==> src/rtl/vga_frame_reader.sv <==
// vga_frame_reader
//   Display-side reader for the QVGA RGB332 frame buffer. Generates VGA
//   timing from the pixel clock, reads the buffer's read-only port with 2x
//   upscaling in both axes and drives RGB444 to the connector. A colour-bar
//   pattern can replace buffer data for bring-up.
//
// Ports
//   Clk          in   pixel clock, rising edge
//   Rst          in   asynchronous active-high reset
//   data_out     in   [7:0]  buffer read data RGB332, valid one Clk after addr_out
//   Pattern      in   1 = colour bars, 0 = buffer image (sampled at frame start)
//   addr_out     out  [16:0] buffer read address
//   VGA_Hsync    out  horizontal sync, active low
//   VGA_Vsync    out  vertical sync, active low
//   VGA_R/G/B    out  [3:0] colour
//   Frame_start  out  one-Clk pulse when pixel (0,0) is on the pins
module vga_frame_reader #(
  parameter int H_VIS = 640,
  parameter int H_FP  = 16,
  parameter int H_SW  = 96,
  parameter int H_BP  = 48,
  parameter int V_VIS = 480,
  parameter int V_FP  = 10,
  parameter int V_SW  = 2,
  parameter int V_BP  = 33,
  parameter int IMG_W = 320,
  parameter int IMG_H = 240
) (
  input  logic        Clk,
  input  logic        Rst,
  input  logic [7:0]  data_out,
  input  logic        Pattern,
  output logic [16:0] addr_out,
  output logic        VGA_Hsync,
  output logic        VGA_Vsync,
  output logic [3:0]  VGA_R,
  output logic [3:0]  VGA_G,
  output logic [3:0]  VGA_B,
  output logic        Frame_start
);

  // The address arithmetic is a fixed y*320 shift-add, so the stored image
  // geometry must match it.
  if (IMG_W != 320 || IMG_W * 2 != H_VIS || IMG_H * 2 != V_VIS) begin : g_geom_check
    $error("vga_frame_reader: image geometry does not match display timing");
  end

  localparam int H_TOT = H_VIS + H_FP + H_SW + H_BP;
  localparam int V_TOT = V_VIS + V_FP + V_SW + V_BP;

  localparam logic [9:0] H_LAST = 10'(H_TOT - 1);
  localparam logic [9:0] V_LAST = 10'(V_TOT - 1);
  localparam logic [9:0] H_ACT  = 10'(H_VIS);
  localparam logic [9:0] V_ACT  = 10'(V_VIS);
  localparam logic [9:0] HS_BEG = 10'(H_VIS + H_FP);
  localparam logic [9:0] HS_END = 10'(H_VIS + H_FP + H_SW);
  localparam logic [9:0] VS_BEG = 10'(V_VIS + V_FP);
  localparam logic [9:0] VS_END = 10'(V_VIS + V_FP + V_SW);

  logic [9:0]  hcnt_q, hcnt_d;
  logic [9:0]  vcnt_q, vcnt_d;
  logic        pattern_q, pattern_d;
  logic [16:0] addr_q, addr_d;

  // Stages 1 and 2 of the timing side-band; stage 3 is the output registers.
  logic [2:1]  act_q, hs_q, vs_q, fs_q;
  logic [2:0]  bar1_q, bar2_q;

  logic        hs_out_q, vs_out_q, fs_out_q;
  logic [11:0] rgb_q, rgb_d;

  logic        act0, hs0_n, vs0_n, fs0;
  logic [8:0]  img_x, img_y;

  // Raw timing from the counters.
  always_comb begin
    act0  = (hcnt_q < H_ACT) && (vcnt_q < V_ACT);
    hs0_n = !((hcnt_q >= HS_BEG) && (hcnt_q < HS_END));
    vs0_n = !((vcnt_q >= VS_BEG) && (vcnt_q < VS_END));
    fs0   = (hcnt_q == '0) && (vcnt_q == '0);
  end

  always_comb begin
    hcnt_d = hcnt_q + 10'd1;
    vcnt_d = vcnt_q;
    if (hcnt_q == H_LAST) begin
      hcnt_d = '0;
      vcnt_d = (vcnt_q == V_LAST) ? '0 : vcnt_q + 10'd1;
    end
  end

  // 2x upscale: y*320 + x as (y<<8)+(y<<6)+x; the address holds in blanking.
  always_comb begin
    img_x  = hcnt_q[9:1];
    img_y  = vcnt_q[9:1];
    addr_d = addr_q;
    if (act0) begin
      addr_d = 17'({img_y, 8'b0}) + 17'({img_y, 6'b0}) + 17'(img_x);
    end
  end

  // Pattern only changes at the frame origin so a frame is never mixed.
  always_comb begin
    pattern_d = fs0 ? Pattern : pattern_q;
  end

  // Colour stage: data_out belongs to the pixel now at stage 2.
  always_comb begin
    rgb_d = '0;
    if (act_q[2]) begin
      if (pattern_q) begin
        case (bar2_q)
          3'd0:    rgb_d = 12'hFFF;
          3'd1:    rgb_d = 12'hF00;
          3'd2:    rgb_d = 12'h0F0;
          3'd3:    rgb_d = 12'h00F;
          default: rgb_d = 12'h000;
        endcase
      end else begin
        rgb_d = {data_out[7:5], data_out[7],
                 data_out[4:2], data_out[4],
                 data_out[1:0], data_out[1:0]};
      end
    end
  end

  always_ff @(posedge Clk or posedge Rst) begin
    if (Rst) begin
      hcnt_q    <= '0;
      vcnt_q    <= '0;
      pattern_q <= 1'b0;
      addr_q    <= '0;
      act_q     <= '0;
      hs_q      <= '1;
      vs_q      <= '1;
      fs_q      <= '0;
      bar1_q    <= '0;
      bar2_q    <= '0;
      hs_out_q  <= 1'b1;
      vs_out_q  <= 1'b1;
      fs_out_q  <= 1'b0;
      rgb_q     <= '0;
    end else begin
      hcnt_q    <= hcnt_d;
      vcnt_q    <= vcnt_d;
      pattern_q <= pattern_d;
      addr_q    <= addr_d;
      act_q     <= {act_q[1], act0};
      hs_q      <= {hs_q[1], hs0_n};
      vs_q      <= {vs_q[1], vs0_n};
      fs_q      <= {fs_q[1], fs0};
      bar1_q    <= hcnt_q[9:7];
      bar2_q    <= bar1_q;
      hs_out_q  <= hs_q[2];
      vs_out_q  <= vs_q[2];
      fs_out_q  <= fs_q[2];
      rgb_q     <= rgb_d;
    end
  end

  assign addr_out    = addr_q;
  assign VGA_Hsync   = hs_out_q;
  assign VGA_Vsync   = vs_out_q;
  assign Frame_start = fs_out_q;
  assign VGA_R       = rgb_q[11:8];
  assign VGA_G       = rgb_q[7:4];
  assign VGA_B       = rgb_q[3:0];

endmodule

==> config.mk <==
export PLATFORM = asap7
export DESIGN_NAME = vga_frame_reader
export DESIGN_NICKNAME = d
export VERILOG_FILES = /design/src/rtl/vga_frame_reader.sv
export SDC_FILE = /design/constraint.sdc
export NUM_CORES = 1
export LEC_CHECK = 0
export BUFFER_PORTS_ARGS = -buffer_cell BUFx2_ASAP7_75t_R
export CORE_MARGIN = 2
export CORE_UTILIZATION = 46
export CORNER = BC
export CTS_BUF_LIST = BUFx8_ASAP7_75t_R
export CTS_CLUSTER_SIZE = 12
export DETAILED_ROUTE_END_ITERATION = 8
export PLACE_DENSITY = 0.76
export REMOVE_ABC_BUFFERS = 1
export SLEW_MARGIN = 20
export SYNTH_ARGS = -nofsm -noshare
export SYNTH_HDL_FRONTEND = slang
export SYNTH_SLANG_ARGS = --single-unit
==> constraint.sdc <==
# times in ps, capacitances in fF
create_clock -name Clk -period 830 [get_ports Clk]
set_input_delay 0 -clock Clk [delete_from_list [all_inputs] [get_ports Clk]]
set_output_delay 0 -clock Clk [all_outputs]
set_load 2 [all_outputs]
==> impl_metrics.env, run 1 <==
export IMPL_worst_pin_slew_ps=223
export IMPL_ant_nets=0
export IMPL_hold_class="in -> async"
export IMPL_netlist_area_um2=50.3
export IMPL_fp_dieH_um=14.5
export IMPL_critPathArrivalTime_ps=351
export IMPL_multiInputGateArea_um2=21.8
export IMPL_path_clk_slew_ps=11
export IMPL_cts_tree="done"
export IMPL_fp_dieW_um=14.5
export IMPL_drt_wl_total_um=849
export IMPL_ys_top_cells_by_count="DFFASRHQNx1 (63), INVx1 (61), NAND2x1 (29), XNOR2x2 (20)"
export IMPL_place_inst=505
export IMPL_fin_nets=482
export IMPL_grt_max_degree=64
export IMPL_stdcell_area_um2=60.6
export IMPL_clock_fmax_ghz=3.16
export IMPL_cts_htree_levels=3
export IMPL_ys_ff_latch=63
export IMPL_initialDrtViolationCount=107
export IMPL_fin_crit_sh_pct=38.1
export IMPL_rsz0062_at_grt="no"
export IMPL_yosys_warnings=1
export IMPL_grt_total_usage_pct=5.20
export IMPL_relSlewSlack_pct=30.4
export IMPL_yosysSeqAreaShare_pct=47.5
export IMPL_dpl_cell_area_um2=56.5
export IMPL_synth_largest_area_cell="DFFASRHQNx1"
export IMPL_first_pass_iters=2
export IMPL_vias=3253
export IMPL_cp_slowest_stage_delay_ps=107
export IMPL_grt_pass1_vias=3022
export IMPL_async_flop_share_pct=100
export IMPL_synth_cells=347
export IMPL_insertion_delay_ps=40
export IMPL_cts_inserted_buffers=9
export IMPL_globalRouteOverflowTotal=0
export IMPL_start_kind="flop"
export IMPL_wl_per_cell_um=1.55
export IMPL_synthFlopType="DFFASRHQNx1"
export IMPL_path_class="reg -> reg"
export IMPL_port_buffers=42
export IMPL_die_area_um2=209
export IMPL_root_buffer="BUFx8"
export IMPL_period_minus_slack_ps=316
export IMPL_worst_setup_path_end_kind="flop"
export IMPL_path_cells="FAx1 -> AO21x1 -> AO221x1 -> AO32x1 -> OR4x1 -> OA211x2"
export IMPL_synth_most_common_cell="DFFASRHQNx1"
export IMPL_grt_pass1_wl_um=1450
export IMPL_power_mw=0.189
export IMPL_fin_hold_ws_ps=3.74
export IMPL_coreArea_um2=106
export IMPL_ys_types=34
export IMPL_synth_top_area_share_pct=47.5
export IMPL_maxCapViolCount=0
export IMPL_setup_viol=0
export IMPL_p_leak_nw=31.9
export IMPL_drive_gt1_share_pct=33.3
export IMPL_fin_cells=547
export IMPL_clock_sinks=63
export IMPL_syn2layout_area_growth_pct=20.5
export IMPL_crit_slowest_cell="FAx1"
export IMPL_hold_viol=0
export IMPL_cp_max_fo=9
export IMPL_fin_tns_setup_ps=0
export IMPL_num_rows=38
export IMPL_drc=0
export IMPL_p_per_area_nw_per_um2=3130
export IMPL_required_ps=865
export IMPL_num_antenna_cells=0
export IMPL_start_util_pct=47.3
export IMPL_status="finished clean"
export IMPL_peakVddDrop_uv=1670
export IMPL_dp_hpwl_um=626
export IMPL_cts_setup_buffers=0
export IMPL_slew_viol_final=0
export IMPL_regArea_um2=23.9
export IMPL_final_setup_skew_ps=2.13
export IMPL_regToRegSetupSlack_ps=514
export IMPL_synthTopCellsByArea="DFFASRHQNx1 (47%), XNOR2x2 (6.4%), INVx1 (5.3%)"
export IMPL_syn_area_per_cell_um2=0.145
export IMPL_clockBufferDepth=2
export IMPL_gp_congestion=0.565
export IMPL_nFillCells=556
export IMPL_num_io_pins=43
export IMPL_vias_per_cell=5.95
## sequential cells by signal (all words and copies together), names as in the netlist, 2 cells and up
| signal | flops |
|---|---|
| vs_q | 2 |
| rgb_q | 8 |
| vcnt_q | 10 |
| hcnt_q | 10 |
| addr_out | 17 |
| bar2_q | 3 |
| act_q | 2 |
| bar1_q | 3 |
| hs_q | 2 |
| fs_q | 2 |
## kinds of logic after synthesis
group	after synthesis	synth area share (%)
AND/OR/NAND/NOR	106	19.2
buffers and inverters	85	9.02
flip-flops	63	47.5
AO/OA/AOI/OAI	57	12.7
XOR/XNOR	30	9.63
adder cells (fa/ha/maj)	5	1.88
other	1	0.0870
## power breakdown
| group | internal (mW) | switching [mW] |
|---|---|---|
| clock network | 0.0566 | 0.0426 |
| registers | 0.0753 | 0.000639 |
| logic | 0.00535 | 0.00878 |
## final timing paths
check                                  from            to  cells after the start
worst max-delay path              vcnt_q[3]  addr_out[15]                      6
worst min-delay path                    Rst  addr_out[15]                      2
worst max register to register    vcnt_q[3]  addr_out[15]                      6
worst min register to register    bar1_q[2]     bar2_q[2]                      1
max in group asynchronous               Rst       hs_q[1]                      2
min in group Clk                data_out[5]      rgb_q[9]                      6
## layout make-up
| cell class | instances | area share (%) |
|---|---|---|
| Clock buffer | 10 | 2.89 |
| Clock inverter | 5 | 0.529 |
| Inverter | 63 | 4.62 |
| Multi-Input combinational cell | 198 | 36.0 |
| Sequential cell | 63 | 39.4 |
| Tap cell | 76 | 3.66 |
| Tie cell | 63 | 4.55 |
| Timing Repair Buffer | 69 | 8.30 |
## worst max-delay path: cells and delay by family (launching register included)
kind | cells | cell delay [ps]
flip-flops | 1 | 67
AND/OR/NAND/NOR | 1 | 24
AO/OA/AOI/OAI | 4 | 112
adder cells (fa/ha/maj) | 1 | 107
## layout by cell type (no fill, tap or decap), types with 3 or more instances in the layout
cell	n
XOR2x2	8
OR3x1	13
AOI21x1	9
AO21x1	16
NAND2x1	29
OR4x1	6
BUFx8	10
OR3x2	3
TIEHIx1	63
AND4x1	7
NOR2x1	14
FAx1	4
BUFx2	69
AND3x1	9
OA21x2	12
AND2x2	13
XNOR2x2	20
INVx2	3
INVx1	62
DFFASRHQNx1	63
OR2x2	9
OA211x2	4
OAI21x1	7
## metrics by stage
stage | worst slack (ps) | utilization (%)
6_report | 514 | 56.9
5_1_grt | 503 | 56.9
4_1_cts | 516 | 56.9
3_5_place_dp | 518 | 53.2
3_3_place_gp | 523 | 53.2
2_1_floorplan | 538 | -
## per-layer routing
layer  routed length [µm]  global-route usage (%)
M2                    348                    12.0
M3                    417                    9.90
M4                     60                    1.44
M5                     23                    2.22
M6                      0                       0
M7                      0                       0
## repair_timing
item / CTS / global route
hold buffers: 27 / 0
endpoints found under the setup margin: 0 / 0
gates resized for setup: 0 / 0
endpoints found under the hold margin: 9 / 0
Power figures use the tool's default switching activity.
==> run 2, diff against run 1 <==
==> constraint.sdc (replaced) <==
# times in ps, capacitances in fF
create_clock -name Clk -period 300 [get_ports Clk]
set_input_delay 0 -clock Clk [delete_from_list [all_inputs] [get_ports Clk]]
set_output_delay 0 -clock Clk [all_outputs]
set_load 2 [all_outputs]
==> run 2 against run 1 <==
  * The run now ends with hold timing unresolved
  * Power increased to 2.8 times the previous value
  * Global-route usage hardly changed
  * First-iteration DRC count down 19%
  * Cell area up 2.4%
  * Critical endpoint unchanged
  * Cell count is 3.1% higher
  * Fmax grew 18%
  * Worst setup slack lost 480 ps
  * Clock-buffer cell count fell by 1
  * Critical path depth increased by 2
  * Hold slack worse by 5.6 ps
  * Die area unchanged
  * Combinational power grew to 2.8 times the previous value
==> impl_metrics.env, run 2 (same netlist as run 1, synthesis figures left out) <==
export IMPL_crit_slowest_cell="FAx1"
export IMPL_layout_common_cells="BUFx2 (70), DFFASRHQNx1 (63), TIEHIx1 (63)"
export IMPL_vias_per_cell=5.76
export IMPL_ant_nets=0
export IMPL_clock_sinks=63
export IMPL_rr_worst_depth=8
export IMPL_hold_viol=5
export IMPL_die_area_um2=209
export IMPL_path_class="reg -> reg"
export IMPL_syn2layout_area_growth_pct=23.4
export IMPL_fin_tns_setup_ps=0
export IMPL_coreArea_um2=106
export IMPL_peakVddDrop_uv=5070
export IMPL_finalCoreUtilization_pct=58.3
export IMPL_worst_pin_slew_ps=129
export IMPL_clock_fmax_ghz=3.72
export IMPL_num_rows=38
export IMPL_grt_max_degree=39
export IMPL_root_buffer="BUFx8"
export IMPL_final_common_cell="BUFx2"
export IMPL_rsz0062_at_grt="no"
export IMPL_cp_max_fo=5
export IMPL_ctsResizeCount=0
export IMPL_drc=0
export IMPL_fin_crit_sh_pct=89.6
export IMPL_cts_htree_levels=3
export IMPL_gp_congestion=0.555
export IMPL_start_kind="flop"
export IMPL_hold_class="in -> async"
export IMPL_cts_hold_buf=28
export IMPL_grt_total_usage_pct=5.20
export IMPL_start_util_pct=47.3
export IMPL_final_setup_skew_ps=2.30
export IMPL_required_ps=335
export IMPL_nFillCells=534
export IMPL_cp_slowest_stage_delay_ps=49
export IMPL_critPathArrivalTime_ps=304
export IMPL_fin_nets=498
export IMPL_dpl_cell_area_um2=57.9
export IMPL_stdcell_area_um2=62.1
export IMPL_largest_register_ffs=17
export IMPL_first_pass_iters=3
export IMPL_cts_inserted_buffers=9
export IMPL_path_cells="INVx1 -> FAx1 -> INVx1 -> AO32x1 -> AO211x2 -> AO32x1 -> OR4x1 -> OA211x2"
export IMPL_drt_wl_total_um=860
export IMPL_insertion_delay_ps=40
export IMPL_violations="hold timing"
export IMPL_period_minus_slack_ps=269
export IMPL_globalRouteOverflowTotal=0
export IMPL_slew_viol_final=0
export IMPL_grt_pass1_wl_um=1450
export IMPL_p_leak_nw=34.2
export IMPL_fp_dieH_um=14.5
export IMPL_dp_hpwl_um=641
export IMPL_fp_dieW_um=14.5
export IMPL_cts_tree="done"
export IMPL_relSlewSlack_pct=59.8
export IMPL_worst_setup_path_end_kind="flop"
export IMPL_cts_setup_buffers=0
export IMPL_path_clk_slew_ps=11
export IMPL_wl_per_cell_um=1.52
export IMPL_grt_pass1_vias=3007
export IMPL_p_per_area_nw_per_um2=8570
export IMPL_initialDrtViolationCount=87
export IMPL_num_antenna_cells=0
export IMPL_clockBufferDepth=2
export IMPL_port_buffers=42
export IMPL_drive_gt1_share_pct=36.1
export IMPL_num_io_pins=43
export IMPL_fin_hold_ws_ps=-1.90
export IMPL_setup_viol=0
export IMPL_maxCapViolCount=0
export IMPL_vias=3247
export IMPL_status="complete, but fails checks"
[run 2: cell count changes in the layout (fill, tap and decap cells not counted), sizes merged]
cell	delta
BUF	+15
INV	+2
[run 2: power breakdown]
part	leakage [nW]	total, mW	switching (mW)	internal, mW
logic	25.5	0.0400	0.0246	0.0154
registers	6.88	0.210	0.00176	0.208
clock network	1.79	0.282	0.134	0.148
[run 2: worst paths after layout]
kind                              from      endpoint  slack, ps
hold reg to reg                hs_q[1]       hs_q[2]         30
min in group Clk           data_out[2]      rgb_q[5]          8
setup / recovery             vcnt_q[5]  addr_out[15]         31
max in group asynchronous          Rst     vcnt_q[2]        227
hold / removal                     Rst   addr_out[7]         -2
setup reg to reg             vcnt_q[5]  addr_out[15]         31
[run 2: cell type report]
| cell class | count | area, µm² | area share (%) |
|---|---|---|---|
| Clock inverter | 7 | 0.583 | 0.940 |
| Clock buffer | 9 | 1.57 | 2.54 |
| Multi-Input combinational cell | 198 | 21.8 | 35.2 |
| Tie cell | 63 | 2.76 | 4.44 |
| Tap cell | 76 | 2.22 | 3.57 |
| Timing Repair Buffer | 85 | 6.42 | 10.3 |
| Sequential cell | 63 | 23.9 | 38.5 |
| Inverter | 63 | 2.80 | 4.51 |
[run 2: worst max-delay path: cells and delay by family, from the launching register on]
family | cells | cell delay, ps
AOI/OAI and AO/OA | 4 | 98
buffers and inverters | 2 | 50
adders and majority gates | 1 | 49
DFF | 1 | 42
and+or+nand+nor | 1 | 24
[run 2: stage by stage]
stage | std cells | power, mW | setup WS [ps] | hold WS [ps]
2_1_floorplan | 387 | 0.236 | 8.05 | 2.34
3_3_place_gp | 520 | 0.246 | 41.2 | 15.5
3_5_place_dp | 520 | 0.246 | 34.2 | 15.2
4_1_cts | 564 | 0.535 | 31.9 | 0.272
5_1_grt | 564 | 0.547 | 21.2 | 2.22
6_report | 564 | 0.532 | 31.1 | -1.90
[run 2: per-layer routing]
metal  up-vias  wire length (µm)  global-route usage, %
M5           0                22                   2.04
M6           0                 0                      0
M4          27                61                   1.16
M1        1290                 -                      -
M2        1780               353                   12.1
M7           -                 0                      0
M3         150               423                   10.1
==> run 3, diff against run 2 <==
==> constraint.sdc (replaced) <==
# times in ps, capacitances in fF
create_clock -name Clk -period 300 [get_ports Clk]
set_input_delay 15 -clock Clk [delete_from_list [all_inputs] [get_ports Clk]]
set_output_delay 15 -clock Clk [all_outputs]
set_load 2 [all_outputs]
==> run 3 against run 2 <==
  * The run now ends clean
  * Non-clock buffer count shrank 12
  * Clock-buffer cell count is the same
  * Clock power is essentially flat
  * Worst setup slack lost 0.75 ps
  * Critical path type unchanged
==> impl_metrics.env, run 3 (same netlist as run 1, synthesis figures left out) <==
export IMPL_status="finished clean"
export IMPL_r2r_end="addr_out[15]"
export IMPL_final_setup_skew_ps=2.23
export IMPL_critPathArrivalTime_ps=305
export IMPL_maxCapViolCount=0
export IMPL_vias=3212
export IMPL_largest_register_ffs=17
export IMPL_grt_pass1_wl_um=1420
export IMPL_gp_congestion=0.555
export IMPL_min_delay_start="Pattern"
export IMPL_vias_per_cell=5.82
export IMPL_num_antenna_cells=0
export IMPL_seq_power_share_pct=39.8
export IMPL_cts_setup_buffers=0
export IMPL_p_leak_nw=33.5
export IMPL_fin_hold_ws_ps=1.10
export IMPL_p_per_area_nw_per_um2=8630
export IMPL_num_rows=38
export IMPL_path_class="reg -> reg"
export IMPL_crit_end="addr_out[15]"
export IMPL_grt_max_degree=39
export IMPL_route_m4_wl_um=63
export IMPL_cts_htree_levels=3
export IMPL_port_buffers=42
export IMPL_multiInputGateArea_um2=21.8
export IMPL_drc=0
export IMPL_regToRegSetupSlack_ps=30
export IMPL_period_minus_slack_ps=270
export IMPL_clock_sinks=63
export IMPL_globalRouteOverflowTotal=0
export IMPL_fin_nets=486
export IMPL_start_kind="flop"
export IMPL_p_clk_share_pct=53.3
export IMPL_slew_viol_final=0
export IMPL_regArea_um2=23.9
export IMPL_worst_pin_slew_ps=128
export IMPL_die_area_um2=209
export IMPL_rr_worst_depth=8
export IMPL_finalCoreUtilization_pct=57.5
export IMPL_dp_hpwl_um=641
export IMPL_p_int_mw=0.369
export IMPL_layout_common_cells="DFFASRHQNx1 (63), TIEHIx1 (63), INVx1 (60)"
export IMPL_initialDrtViolationCount=79
export IMPL_cts_inserted_buffers=9
export IMPL_power_switching_mw=0.159
export IMPL_ant_nets=0
export IMPL_wl_m2_um=351
export IMPL_setup_viol=0
export IMPL_power_frac_comb_pct=6.9
export IMPL_root_buffer="BUFx8"
export IMPL_pre_cts_slack_ps=34.2
export IMPL_start_util_pct=47.3
export IMPL_swShare_pct=30.0
export IMPL_m3_wirelength_um=407
export IMPL_syn2layout_area_growth_pct=21.7
export IMPL_clockBufferDepth=2
export IMPL_cts_tree="done"
export IMPL_path_clk_slew_ps=12
export IMPL_num_io_pins=43
export IMPL_cts_hold_buf=16
export IMPL_relSlewSlack_pct=60.1
export IMPL_fin_tns_setup_ps=0
export IMPL_drive_gt1_share_pct=34.5
export IMPL_fp_dieH_um=14.5
export IMPL_coreArea_um2=106
export IMPL_first_pass_iters=2
export IMPL_drt_wl_total_um=848
export IMPL_r2r_start="vcnt_q[7]"
export IMPL_critPathLaunch="vcnt_q[7]"
export IMPL_wl_per_cell_um=1.54
export IMPL_fp_dieW_um=14.5
export IMPL_insertion_delay_ps=40
export IMPL_nFillCells=538
export IMPL_grt_total_usage_pct=5.11
export IMPL_worst_slack_ps=30.3
export IMPL_fin_crit_sh_pct=89.9
export IMPL_worst_setup_path_end_kind="flop"
export IMPL_ctsResizeCount=0
export IMPL_required_ps=335
export IMPL_clock_fmax_ghz=3.71
export IMPL_grt_pass1_vias=2958
export IMPL_peakVddDrop_uv=5060
export IMPL_hold_class="in -> reg"
export IMPL_cp_max_fo=6
export IMPL_hold_viol=0
export IMPL_rsz0062_at_grt="no"
-- run 3: changes by cell type in the layout (fill, tap and decap cells not counted) --
cell	change
BUFx2	-12
-- run 3: area by class of cell --
class,instances,share of cell area [%]
inverters,63,4.58
clock buffers,9,2.57
tie cells,63,4.50
well taps,76,3.62
repair buffers,73,9.06
flip-flops and latches,63,39.0
clock inverters,7,0.953
multi-input cells,198,35.7
-- run 3: worst min-delay path by stage --
stage | to | slack, ps | cells after the start
2_1_floorplan | rgb_q[10] | 17 | 2
3_3_place_gp | rgb_q[3] | 31 | 3
3_5_place_dp | rgb_q[2] | 30 | 3
4_1_cts | pattern_q | 0.3 | 3
5_1_grt | pattern_q | 0.1 | 3
6_report | pattern_q | 1 | 3
-- run 3: metal layers --
layer / vias up / share of wire, % / GRT usage, %
M1: 1266 / - / -
M2: 1765 / 41 / 11.9
M3: 154 / 48 / 9.80
M4: 27 / 7.4 / 1.16
M5: 0 / 2.9 / 2.12
M6: 0 / 0 / 0
M7: - / 0 / 0
-- run 3: per-stage QoR --
| stage | cell area (µm²) | power (mW) | instances |
|---|---|---|---|
| floorplan | 51.2 | 0.236 | 387 |
| global placement | 57.9 | 0.246 | 520 |
| detailed placement | 57.9 | 0.246 | 520 |
| CTS | 61.2 | 0.531 | 552 |
| global route | 61.2 | 0.543 | 552 |
| finish | 61.2 | 0.528 | 552 |
-- run 3: power by group through the flow --
stage	sequential, mW	combinational (mW)	clock (mW)
global placement	0.214	0.0317	0
CTS	0.210	0.0366	0.285
detailed placement	0.215	0.0320	0
global route	0.210	0.0393	0.294
floorplan	0.215	0.0218	0
finish	0.210	0.0365	0.282
-- run 3: critical path, cell delays in order (launching register included) --
cell and delay (ps):
DFFASRHQNx1 42, INVx1 26, FAx1 51, INVx1 23, AO32x1 29, AO211x2 18, AO32x1 25, OR4x1 24
OA211x2 27
